File: src/rtl/mano_seq_timer.sv
// mano_seq_timer: sequence counter and instruction-decode stage of the basic
// computer. Produces one-hot timing T0..T5, the registered opcode decode D0..D7
// and the latched indirect bit I.
// Optional feature macro: MANO_SEQ_INT_EN hosts the interrupt-cycle flip-flop R.
// Without it, R is held at 0 and ien/fgi/fgo/int_clr are ignored.
module mano_seq_timer (
    input  logic        clk,
    input  logic        rst,
    input  logic        run,
    input  logic        sc_clr,
    input  logic [15:0] ir,
    input  logic        ien,
    input  logic        fgi,
    input  logic        fgo,
    input  logic        int_clr,
    output logic [5:0]  T,
    output logic [7:0]  D,
    output logic        I,
    output logic        R,
    output logic        seq_err
);

    localparam logic [2:0] SC_T0 = 3'd0;
    localparam logic [2:0] SC_T2 = 3'd2;
    localparam logic [2:0] SC_T5 = 3'd5;

    logic [2:0] r_sc;
    logic [2:0] w_sc_nxt;
    logic       w_overrun;
    logic       w_decode_en;
    logic [7:0] r_d;
    logic       r_i;
    logic       r_int;
    logic       r_seq_err;
    logic       w_unused;

    // One-hot decode of the 3-bit opcode field.
    function automatic logic [7:0] opcode_onehot(input logic [2:0] op);
        logic [7:0] v;
        v = 8'h00;
        v[op] = 1'b1;
        return v;
    endfunction

    // Sequence counter state register.
    always_ff @(posedge clk) begin
        if (rst) begin
            r_sc <= SC_T0;
        end else begin
            r_sc <= w_sc_nxt;
        end
    end

    // Next step: halt > clear > overrun wrap > increment. Any value past T5
    // is treated as an overrun so the counter always recovers to T0.
    always_comb begin
        w_sc_nxt  = r_sc;
        w_overrun = 1'b0;
        if (!run) begin
            w_sc_nxt = r_sc;
        end else if (sc_clr) begin
            w_sc_nxt = SC_T0;
        end else if (r_sc >= SC_T5) begin
            w_sc_nxt  = SC_T0;
            w_overrun = 1'b1;
        end else begin
            w_sc_nxt = r_sc + 3'd1;
        end
    end

    // Timing outputs: one-hot of the current step.
    always_comb begin
        case (r_sc)
            3'd0:    T = 6'b000001;
            3'd1:    T = 6'b000010;
            3'd2:    T = 6'b000100;
            3'd3:    T = 6'b001000;
            3'd4:    T = 6'b010000;
            3'd5:    T = 6'b100000;
            default: T = 6'b000001;
        endcase
    end

    // Decode happens only on a live edge leaving T2 that is neither cleared
    // nor inside an interrupt cycle.
    always_comb begin
        w_decode_en = run & ~sc_clr & ~r_int & (r_sc == SC_T2);
    end

    // Opcode decode and indirect-bit latch; held at all other times.
    always_ff @(posedge clk) begin
        if (rst) begin
            r_d <= 8'h00;
            r_i <= 1'b0;
        end else if (w_decode_en) begin
            r_d <= opcode_onehot(ir[14:12]);
            r_i <= ir[15];
        end else begin
            r_d <= r_d;
            r_i <= r_i;
        end
    end

    // Overrun flag: high for the single T0 cycle that follows a T5 wrap.
    always_ff @(posedge clk) begin
        if (rst) begin
            r_seq_err <= 1'b0;
        end else begin
            r_seq_err <= w_overrun;
        end
    end

`ifdef MANO_SEQ_INT_EN
    // Interrupt-cycle flip-flop: set from T3 onward on a pending flag, clear wins.
    always_ff @(posedge clk) begin
        if (rst) begin
            r_int <= 1'b0;
        end else if (!run) begin
            r_int <= r_int;
        end else if (int_clr) begin
            r_int <= 1'b0;
        end else if (ien && (fgi || fgo) && (r_sc > SC_T2)) begin
            r_int <= 1'b1;
        end else begin
            r_int <= r_int;
        end
    end

    assign w_unused = ^ir[11:0];
`else
    // Interrupt cycle not hosted here: flag stays cleared.
    always_ff @(posedge clk) begin
        if (rst) begin
            r_int <= 1'b0;
        end else begin
            r_int <= 1'b0;
        end
    end

    assign w_unused = ^{ien, fgi, fgo, int_clr, ir[11:0]};
`endif

    assign D       = r_d;
    assign I       = r_i;
    assign R       = r_int;
    assign seq_err = r_seq_err;

endmodule

File: config.mk
export PLATFORM = ihp-sg13g2
export DESIGN_NAME = mano_seq_timer
export DESIGN_NICKNAME = d
export VERILOG_FILES = /design/src/rtl/mano_seq_timer.sv
export SDC_FILE = /design/constraint.sdc
export NUM_CORES = 1
export LEC_CHECK = 0
export BUFFER_PORTS_ARGS = -buffer_cell sg13g2_buf_4
export CELL_PAD_IN_SITES_DETAIL_PLACEMENT = 1
export CELL_PAD_IN_SITES_GLOBAL_PLACEMENT = 1
export CORE_UTILIZATION = 30
export CTS_CLUSTER_DIAMETER = 50
export CTS_CLUSTER_SIZE = 7
export DETAILED_ROUTE_END_ITERATION = 10
export PLACE_DENSITY = 0.84
export SLEW_MARGIN = 20
export SYNTH_ARGS = -nofsm -noshare
export SYNTH_HDL_FRONTEND = slang
export SYNTH_SLANG_ARGS = --single-unit
export TNS_END_PERCENT = 5
File: constraint.sdc
create_clock -name clk -period 1 [get_ports clk]
set_clock_uncertainty 0.1 [all_clocks]
set_input_delay 0.1 -clock clk [delete_from_list [all_inputs] [get_ports clk]]
set_output_delay 0.1 -clock clk [all_outputs]
set_load 0.02 [all_outputs]
==> qor.csv, run 1 <==
metric,value,unit
cell area after synthesis,0.001363,sq mm
Synth Register Bits,13,
Tapcells,0,
dpl cells,119,
total vias in the final route,642,
Synth area leader,dfrbpq_1,
CTS Buf Count,3,
RSZ-0062 raised after global routing,true,
slowest cell on the critical path,dfrbpq_2,
DRC errors left,0,
maximum VDD drop,0.004328,V
Sum Neg Setup Slack,-0.08578,ns
initial antenna violation count,0,
clock buffer depth,2,
Die Height,102.4,microns
total grt overflow,0,
first-pass GRT wire length,5068,microns
final worst setup slack,-0.03622,ns
CP startpoint kind,flip-flop,
Final period util,103.6,%
Worst Setup End Kind,output port,
Syn Area/Cell,17.03,sq um
Post-Synthesis Cells,80,
number of max-cap violations,0,
Final Total Pwr,978.3,uW
Power Dens Cells,499.2,mW/mm^2
Skew-Pair Late Insertion Delay,0.18,ns
antenna-violating nets left,0,
Synth cell types,24,
Non-Filler Instances,129,
Worst-Margin Slew,0.1874,ns
fin nets,154,
vias in the first global route,772,
max-fanout violation count,0,
Initial Util,31.78,%
critical path peak fanout,3,
failing checks,setup timing,
Die ar.,0.01048,sq mm
CP Data Arrival Time,0.84,ns
port bufs,23,
H-tree depth,1,
Setup-failing EPs final,6,
drt wl/cell,22.91,microns
Hold Crit Class,in2reg,
Hold Fails Final Rpt,0,
Ant. Diodes,0,
DP HPWL,2376,microns
GR Util All Layers,4.503,%
row cnt,17,
share of the synthesized area in the top cell type,46.74,%
Die W,102.4,microns
Final Core Density,45.70,%
CP max stage delay,0.22,ns
root buf cell,buf_2,
initial DRC count,45,
"Slew Viols, Final",0,
CTS tree,done,
critical-path cell list,"buf_8, or2_1, o21ai_1, buf_4",
clock transition at the registers of the reported paths,0.08,ns
largest net degree at the start of global routing,9,
fraction of layout cells with a size suffix above 1,33.33,%
routed vias/inst,4.977,
synth top area cells,"dfrbpq_1 47%, mux2_1 12%, nor2b_1 9.3%, nor3_1 3.3%, buf_4 3.2%",
register area share after synthesis,46.74,%
first-pass detailed-route iteration total,4,
clk sink count,13,
YS warnings,1,
WP data required,0.80,ns
area delta synth->final,43.81,%
f_max,965.0,MHz
CORE AREA,0.004287,sq mm
crit path kind,reg2out,
routability cong.,0.5115,
Bufs and invs on worst path,2,
Post-Route WL,2956,microns
Static Leakage,145.2,nW
"delay-heaviest family, CP",flip-flops,
Slew HR,92.53,%
outcome,"complete, but fails checks",
minimum clock period,1.036,ns
Post-CTS Hold Buffers,0,
I/O Pins,41,
[worst reg2reg max path, stage delays in order, from the launching register on]
cell and delay, ns:
dfrbpq_1 0.19, nand2b_2 0.12, nor4_2 0.19, buf_8 0.14, mux2_1 0.16
[timing repair]
item	CTS	global route
resized for setup	14	4
pin swaps	4	4
setup endpoints to repair	6	17
setup buffers	6	0
[area by class of cell]
class | instances | area, sq um
clock buffers | 3 | 27.22
clock inverters | 1 | 5.443
repair buffers | 38 | 531.6
flip-flops and latches | 13 | 640.5
inverters | 3 | 16.33
fillers | 307 | 2328
multi-input cells | 57 | 636.9
tie cells | 14 | 101.6
[path summary, 6_finish.rpt]
kind                            startpoint  endpoint  slack, ns  cells past startpoint
worst max-delay path               r_sc[0]      T[0]      -0.04                      4
worst min-delay path                   run   r_sc[1]       0.06                      3
worst max register to register     r_sc[2]         I      -0.02                      4
worst min register to register        D[3]      D[3]       0.30                      2
[report_power, final]
part,internal [mW],switching (mW)
Combinational,0.0518,0.0510
Sequential,0.700,0.00194
Clock,0.0635,0.110
[metal layers]
metal,vias to the layer above,track usage (%),wire (microns)
Metal2,283,12.53,1766
Metal5,-,0,0
Metal3,0,6.338,1190
Metal1,359,-,-
Metal4,0,0,0
[metrics by stage]
stage | cell area (sq um) | setup slack, ns | hold slack, ns
after global routing | 1960 | -0.1162 | 0.05706
after floorplan | 1450 | 0.05030 | 0.1468
after CTS | 1934 | -0.05331 | 0.05444
final | 1960 | -0.03622 | 0.06276
after global placement | 1791 | 0.05046 | 0.2334
after detailed placement | 1791 | 0.01751 | 0.2338
[logic make-up after synthesis]
| kind of cell | Yosys count | share of synthesized area (%) |
|---|---|---|
| compound gates | 6 | 3.995 |
| buf+inv | 8 | 6.658 |
| flops | 13 | 46.74 |
| mux | 9 | 11.98 |
| other cells | 2 | 1.065 |
| simple gates | 42 | 29.56 |
[state kept, by name (all words and copies together) (netlist names)]
name / flops
I: 1
seq_err: 1
D: 8
r_sc: 3
[cell usage after synthesis]
library cell / n
buf_1: 1
tiehi: 1
nor2_1: 5
inv_1: 3
or2_1: 1
buf_4: 3
nand2b_1: 3
nand3_1: 2
or3_2: 1
nor3_1: 5
nand2b_2: 1
buf_8: 1
a21oi_1: 3
and2_1: 3
nand3b_1: 1
nand2_1: 3
nor4_1: 1
dfrbpq_1: 13
and4_2: 1
mux2_1: 9
nor2b_1: 14
nor4_2: 1
o21ai_1: 3
tielo: 1
[cells in the final DEF, fill, tap and decap left out, types with 3 or more instances in the layout]
cell type / n
buf_4: 21
tiehi: 13
nor2b_1: 12
dfrbpq_1: 11
mux2_1: 9
buf_1: 8
buf_2: 6
buf_8: 6
nor2_1: 5
inv_1: 4
nor3_1: 4
nand2_1: 3
o21ai_1: 3
nand2b_1: 3
a21oi_1: 3
No activity file was read; power rests on OpenSTA's default activity.
==> run 2, diff against run 1 <==
--- a/config.mk
+++ b/config.mk
@@ -5,6 +5,7 @@
 export SDC_FILE = /design/constraint.sdc
 export NUM_CORES = 1
 export LEC_CHECK = 0
+export ABC_AREA = 1
 export BUFFER_PORTS_ARGS = -buffer_cell sg13g2_buf_4
 export CELL_PAD_IN_SITES_DETAIL_PLACEMENT = 1
 export CELL_PAD_IN_SITES_GLOBAL_PLACEMENT = 1
@@ -12,7 +13,7 @@
 export CTS_CLUSTER_DIAMETER = 50
 export CTS_CLUSTER_SIZE = 7
 export DETAILED_ROUTE_END_ITERATION = 10
-export PLACE_DENSITY = 0.84
+export PLACE_DENSITY = 0.87
 export SLEW_MARGIN = 20
 export SYNTH_ARGS = -nofsm -noshare
 export SYNTH_HDL_FRONTEND = slang
==> run 2 against run 1 <==
Net effect:
- hold slack worse by 0.022 ns
- wire length is 9.5% higher
- cell count is 14% higher
- highest routed layer is now Metal4
- the run now ends clean
- sequential power is 0.6% higher
- sequential cell count stayed put
- final area is 3.0% lower
- sequential share of layout area is 1.1 points higher
- register-to-register slack better by 0.09 ns
- utilization is 1.0 points lower
==> qor.csv, run 2 <==
metric,value,unit,change
outcome,completed,,"was complete, but fails checks"
"Slew Viols, Final",0,,unchanged
Static Leakage,138.1,nW,was 145.2 nW
Final Total Pwr,973.0,uW,was 978.3 uW
f_max,1034,MHz,was 965.0 MHz
Metal4 WL post-DR,12,microns,was 0 microns
max reg flops,8,,unchanged
Initial Util,31.50,%,was 31.78%
Metal3 WL,1135,microns,was 1190 microns
root buf cell,buf_2,,unchanged
Skew-Pair Late Insertion Delay,0.18,ns,about the same
most frequent cells in the layout,"24 x buf_4, 21 x nand2_1, 14 x nor2_1",,"was 21 x buf_4, 13 x tiehi, 12 x nor2b_1"
synth top area cells,"dfrbpq_1 47%, nand2_1 12%, nand3_1 8.8%, nor2_1 8.7%, nor2_2 7.3%",,"was dfrbpq_1 47%, mux2_1 12%, nor2b_1 9.3%, nor3_1 3.3%, buf_4 3.2%"
Bufs and invs on worst path,2,,unchanged
multi-input combinational cell area,633.2,sq um,was 636.9 sq um
first-pass GRT wire length,4975,microns,was 5068 microns
reg2reg path depth,6,,was 4
vias in the first global route,773,,was 772
total vias in the final route,733,,was 642
CORE AREA,0.004257,sq mm,was 0.004287 sq mm
Hold WS,0.04122,ns,was 0.06276 ns
CP max stage delay,0.23,ns,was 0.22 ns
most common cell in the synthesized netlist,nand2_1,,was nor2b_1
CTS tree,done,,unchanged
port bufs,23,,unchanged
DRC errors left,0,,unchanged
CTS Buf Count,3,,unchanged
routed length on Metal2,2090,microns,was 1766 microns
crit path kind,reg2out,,unchanged
Post-Synthesis Cells,101,,was 80
row cnt,17,,unchanged
Die W,101.9,microns,was 102.4 microns
clk sink count,13,,unchanged
Synth area leader,dfrbpq_1,,unchanged
instance count on the critical path,4,,unchanged
share of the synthesized area in the top cell type,47.50,%,was 46.74%
CP Data Arrival Time,0.77,ns,was 0.84 ns
Syn Area/Cell,13.28,sq um,was 17.03 sq um
antenna-violating nets left,0,,unchanged
area delta synth->final,41.81,%,was 43.81%
fraction of layout cells with a size suffix above 1,35.37,%,was 33.33%
maximum VDD drop,0.003152,V,was 0.004328 V
Hold Crit Class,in2reg,,unchanged
critical-path cell list,"buf_1, nand2_1, nor2_2, buf_4",,"was buf_8, or2_1, o21ai_1, buf_4"
Hold Fails Final Rpt,0,,unchanged
dpl cells,139,,was 119
GR Util All Layers,4.329,%,was 4.503%
first-pass detailed-route iteration total,4,,unchanged
Non-Filler Instances,147,,was 129
Most used DFF post-synth,dfrbpq_1,,unchanged
clock buffer depth,2,,unchanged
Synth Register Bits,13,,unchanged
fin nets,172,,was 154
Worst-Margin Slew,0.1636,ns,was 0.1874 ns
Die Height,101.9,microns,was 102.4 microns
I/O Pins,41,,unchanged
hold path cells,4,,was 3
FF/Latch Area,642.3,sq um,was 640.5 sq um
Die ar.,0.01037,sq mm,was 0.01048 sq mm
DP HPWL,2481,microns,was 2376 microns
Setup-failing EPs final,0,,was 6
total grt overflow,0,,unchanged
clock transition at the registers of the reported paths,0.08,ns,about the same
routability cong.,0.4888,,was 0.5115
cell area after synthesis,0.001341,sq mm,was 0.001363 sq mm
Tapcells,0,,unchanged
Power Dens Cells,511.7,mW/mm^2,was 499.2 mW/mm^2
FILL cells,334,,was 307
drt wl/cell,22.03,microns,was 22.91 microns
"delay-heaviest family, CP",flip-flops,,unchanged
initial DRC count,48,,was 45
Final period util,96.69,%,was 103.6%
routed vias/inst,4.986,,was 4.977
number of max-cap violations,0,,unchanged
commonest cells in the netlist,"22 x nand2_1, 16 x nor2_1, 13 x dfrbpq_1, 13 x nand3_1, 10 x inv_1",,"was 14 x nor2b_1, 13 x dfrbpq_1, 9 x mux2_1, 5 x nor2_1, 5 x nor3_1"
YS warnings,1,,unchanged
CP startpoint kind,flip-flop,,unchanged
largest net degree at the start of global routing,9,,unchanged
Ant. Diodes,0,,unchanged
slowest cell on the critical path,dfrbpq_2,,unchanged
initial antenna violation count,0,,unchanged
max-fanout violation count,0,,unchanged
Worst Setup End Kind,output port,,unchanged
Post-Route WL,3238,microns,was 2956 microns
H-tree depth,1,,unchanged
Slew HR,93.47,%,was 92.53%
critical path peak fanout,5,,was 3
register area share after synthesis,47.50,%,was 46.74%
"commonest non-fill, non-tap cell in the layout",buf_4,,unchanged
Synth cell types,15,,was 24
WP data required,0.80,ns,about the same
RSZ-0062 raised after global routing,true,,unchanged
minimum clock period,0.9669,ns,was 1.036 ns
[run 2: changes by cell type after synthesis, moves of 2 or more]
cell / delta
buf_4: -3
nand2_1: +19
mux2_1: -9
inv_1: +7
a21oi_1: +2
nor2_1: +11
nor2_2: +9
nor2b_1: -13
and2_1: -3
o21ai_1: -3
nand3_1: +11
[run 2: per-layer routing]
metal / part of all wire [%] / global-route usage, %
Metal5: 0 / 0
Metal4: 0.37 / 0
Metal3: 35 / 5.379
Metal2: 65 / 13.06
[run 2: kinds of logic (layout without fill, tap and decap cells)]
kind of cell	Yosys count	in the layout	synth area share, %
DFF	13	13	47.50
buffers and inverters	13	47	5.954
and+or+nand+nor	68	68	42.08
other	2	14	1.083
AOI/OAI and AO/OA	5	5	3.383
[run 2: repair_timing]
| action | in CTS | in global routing |
|---|---|---|
| pin swaps | 0 | 1 |
| hold buffers | 1 | 0 |
| setup buffers | 0 | 4 |
| gates resized for setup | 5 | 11 |
| cloned | 0 | 0 |
| hold endpoints to repair | 4 | 0 |
| setup endpoints to repair | 5 | 13 |
[run 2: stage by stage]
stage / util (%) / setup WS (ns) / instance area [sq um] / TNS, ns
finish: 44.67 / 0.03312 / 1901 / 0
global route: 44.67 / -0.02778 / 1901 / -0.05681
CTS: 43.22 / 0.003915 / 1840 / 0
detailed placement: 41.90 / 0.08206 / 1784 / 0
global placement: 41.90 / 0.1201 / 1784 / 0
floorplan: - / 0.1510 / 1428 / 0
[run 2: path summary, 6_finish.rpt]
check	from	endpoint	slack, ns
setup reg to reg	r_sc[2]	I	0.07
setup / recovery	r_sc[1]	T[3]	0.03
hold / removal	run	r_sc[1]	0.04
hold reg to reg	D[1]	D[1]	0.24
[run 2: power by group]
part | internal (mW) | switching, mW
Combinational | 0.0394 | 0.0585
Sequential | 0.703 | 0.00314
Clock | 0.0634 | 0.106
Total | 0.806 | 0.167
[run 2: tightest hold or removal path: cells and delay by family]
| family | cells | cell delay [ns] |
|---|---|---|
| AOI/OAI and AO/OA | 1 | 0.06 |
| buffers and inverters | 2 | 0.10 |
| and+or+nand+nor | 1 | 0.03 |
[run 2: cell type report]
class / instances / share of cell area (%)
clock buffers: 3 / 1.431
clock inverters: 1 / 0.2863
inverters: 12 / 4.198
multi-input cells: 73 / 33.30
flip-flops and latches: 13 / 33.78
tie cells: 14 / 5.344
repair buffers: 31 / 21.66
==> run 3, diff against run 2 <==
--- a/config.mk
+++ b/config.mk
@@ -6,14 +6,15 @@
 export NUM_CORES = 1
 export LEC_CHECK = 0
 export ABC_AREA = 1
-export BUFFER_PORTS_ARGS = -buffer_cell sg13g2_buf_4
 export CELL_PAD_IN_SITES_DETAIL_PLACEMENT = 1
 export CELL_PAD_IN_SITES_GLOBAL_PLACEMENT = 1
 export CORE_UTILIZATION = 30
 export CTS_CLUSTER_DIAMETER = 50
 export CTS_CLUSTER_SIZE = 7
 export DETAILED_ROUTE_END_ITERATION = 10
-export PLACE_DENSITY = 0.87
+export DONT_BUFFER_PORTS = 1
+export PLACE_DENSITY = 0.69
+export SKIP_LAST_GASP = 1
 export SLEW_MARGIN = 20
 export SYNTH_ARGS = -nofsm -noshare
 export SYNTH_HDL_FRONTEND = slang
==> constraint.sdc (replaced) <==
create_clock -name clk -period 1.1 [get_ports clk]
set_clock_uncertainty 0.1 [all_clocks]
set_input_delay 0.11 -clock clk [delete_from_list [all_inputs] [get_ports clk]]
set_output_delay 0.11 -clock clk [all_outputs]
set_load 0.02 [all_outputs]
==> run 3 against run 2 <==
Net effect:
- the flow now finishes with violations (setup timing)
- die area did not move
- total power fell by 11%
- clock power is 9% lower
- non-clock buffer count fell by 22
- sequential power decreased by 9.1%
- register-to-register slack better by 0.02 ns
- final area down 16%
- wire length shrank 17%
- global-route usage is 0.48 points lower
- worst setup slack worse by 0.047 ns
- sequential share of layout area is 6.1 points higher
==> qor.csv, run 3 (same netlist as run 2, synthesis figures left out) <==
metric,value,unit,change
vias in the first global route,704,,was 773
drt wl/cell,21.60,microns,was 22.03 microns
CORE AREA,0.004257,sq mm,unchanged
first-pass GRT wire length,4435,microns,was 4975 microns
RSZ-0062 raised after global routing,true,,unchanged
CTS Buf Count,3,,unchanged
routability cong.,0.4617,,was 0.4888
slowest cell on the critical path,dlygate4sd3_1,,was dfrbpq_2
WP data required,1.06,ns,was 0.80 ns
fraction of layout cells with a size suffix above 1,14.40,%,was 35.37%
Final period util,101.2,%,
f_max,897.9,MHz,
maximum VDD drop,0.002217,V,was 0.003152 V
initial DRC count,25,,was 48
Pint,720.1,uW,was 805.7 uW
Sum Neg Setup Slack,-0.03638,ns,was 0 ns
cell mode on critical path,nor2_2,,
hold path cells,4,,unchanged
CTS tree,done,,unchanged
Slew HR,91.02,%,was 93.47%
clock buffer depth,2,,unchanged
"Slew Viols, Final",0,,unchanged
Sw Ratio,16.49,%,was 17.18%
post-CTS setup buffer count,0,,unchanged
most frequent cells in the layout,"22 x nand2_1, 15 x nor2_1, 13 x dfrbpq_1, 13 x tiehi, 13 x nand3_1",,"was 24 x buf_4, 21 x nand2_1, 14 x nor2_1"
Hold Fails Final Rpt,0,,unchanged
Final Total Pwr,862.5,uW,was 973.0 uW
crit path kind,in2reg,,was reg2out
placed instance area,0.001442,sq mm,was 0.001784 sq mm
reg2reg path depth,6,,unchanged
critical-path cell list,"dlygate4sd3_1, inv_4, nor2_2, nand3_1, inv_2, nor2_1, nor2_2",,"was buf_1, nand2_1, nor2_2, buf_4"
CP max stage delay,0.40,ns,was 0.23 ns
H-tree depth,1,,unchanged
Bufs and invs on worst path,3,,was 2
outcome,"complete, but fails checks",,was completed
Worst-Margin Slew,0.2252,ns,was 0.1636 ns
dpl ws,0.1361,ns,was 0.08206 ns
Comb pwr share,7.8,%,was 10.1%
Power Dens Cells,540.2,mW/mm^2,was 511.7 mW/mm^2
Static Leakage,157.5,nW,was 138.1 nW
reg2reg end,r_sc[2],,was I
largest net degree at the start of global routing,9,,unchanged
hold endpoint,I,,was r_sc[1]
CP Data Arrival Time,1.07,ns,was 0.77 ns
I/O Pins,41,,unchanged
clock network fraction of design power,17.8,%,was 17.4%
GR Util All Layers,3.852,%,was 4.329%
area delta synth->final,19.08,%,was 41.81%
max reg flops,8,,unchanged
final instance area,0.001597,sq mm,was 0.001901 sq mm
Initial Util,31.50,%,unchanged
first-pass detailed-route iteration total,3,,was 4
number of max-cap violations,0,,unchanged
Hold Crit Class,in2reg,,unchanged
clk sink count,13,,unchanged
critical path peak fanout,7,,was 5
Worst Setup End Kind,flip-flop,,was output port
sequential share of power,74.4,%,was 72.6%
Post-Route WL,2700,microns,was 3238 microns
DRC errors left,0,,unchanged
Die Height,101.9,microns,unchanged
RR Startpoint,r_sc[0],,was r_sc[2]
max-fanout violation count,0,,unchanged
minimum clock period,1.114,ns,
Die W,101.9,microns,unchanged
"commonest non-fill, non-tap cell in the layout",nand2_1,,was buf_4
fin nets,150,,was 172
clock transition at the registers of the reported paths,0.08,ns,about the same
DP HPWL,2099,microns,was 2481 microns
total vias in the final route,664,,was 733
"delay-heaviest family, CP",buffers and inverters,,was flip-flops
Ant. Diodes,0,,unchanged
initial antenna violation count,0,,unchanged
routed vias/inst,5.312,,was 4.986
root buf cell,buf_2,,unchanged
total grt overflow,0,,unchanged
Setup-failing EPs final,6,,was 0
Tapcells,0,,unchanged
antenna-violating nets left,0,,unchanged
row cnt,17,,unchanged
Die ar.,0.01037,sq mm,unchanged
final worst setup slack,-0.01365,ns,was 0.03312 ns
min-delay src,ir[15],,was run
switching power,142.3,uW,was 167.1 uW
failing checks,setup timing,,
CP startpoint kind,input port,,was flip-flop
Non-Filler Instances,125,,was 147
Skew-Pair Late Insertion Delay,0.17,ns,was 0.18 ns
port bufs,0,,was 23
worst reg2reg setup slack,0.09,ns,was 0.07 ns
dpl cells,115,,was 139
[run 3: changes by cell type in the layout (fill, tap and decap cells not counted), sizes merged]
| cell | previous run | this run |
|---|---|---|
| buf | 33 | 6 |
| dlygate4sd3 | 1 | 6 |
[run 3: what timing repair did]
item	4_1_cts	5_1_grt
gates cloned	0	0
hold buffers	6	0
endpoints found under the hold margin	6	0
gates resized for setup	1	3
endpoints found under the setup margin	4	13
[run 3: layout make-up]
type | instances | area, sq um
inverter | 12 | 72.58
sequential | 13 | 636.9
multi-input combinational | 73 | 633.2
fill | 322 | 2660
timing repair buffer | 9 | 119.8
tie | 14 | 101.6
clock inverter | 1 | 5.443
clock buffer | 3 | 27.22
[run 3: how the worst max path moves through the flow]
stage	endpoint	startpoint	cells past startpoint	slack, ns
after detailed placement	D[7]	r_sc[1]	4	0.14
after global routing	D[6]	run	7	-0.07
after CTS	T[0]	r_sc[0]	4	-0.03
after floorplan	D[0]	r_sc[2]	5	0.25
final	D[7]	run	7	-0.01
after global placement	D[6]	r_sc[2]	5	0.14
[run 3: power by group through the flow]
stage          Sequential, mW  Clock, mW  Combinational [mW]
2_1_floorplan           0.656          0              0.0388
3_3_place_gp            0.656          0              0.0472
3_5_place_dp            0.656          0              0.0485
4_1_cts                 0.640      0.166              0.0658
5_1_grt                 0.638      0.185              0.0764
6_report                0.642      0.153              0.0673
[run 3: layer usage]
layer | global-route usage [%] | part of all wire, % | up-vias | wire, microns
Metal3 | 5.173 | 38 | 2 | 1024
Metal5 | 0 | 0 | - | 0
Metal1 | - | - | 360 | -
Metal2 | 11.09 | 62 | 302 | 1664
Metal4 | 0 | 0.41 | 0 | 11
[run 3: worst register-to-register path, stage by stage, from the launching register on]
cell and delay [ns]:
dfrbpq_1 0.20, buf_1 0.12, inv_1 0.11, nand2_1 0.11, nand2_1 0.09, nand3_1 0.08, a21oi_1 0.07
[run 3: per-stage QoR]
| stage | hold slack [ns] | util, % |
|---|---|---|
| 2_1_floorplan | 0.06272 | - |
| 3_3_place_gp | 0.06654 | 33.89 |
| 3_5_place_dp | 0.06900 | 33.89 |
| 4_1_cts | 0.02176 | 37.13 |
| 5_1_grt | 0.04009 | 37.51 |
| 6_report | 0.03666 | 37.51 |
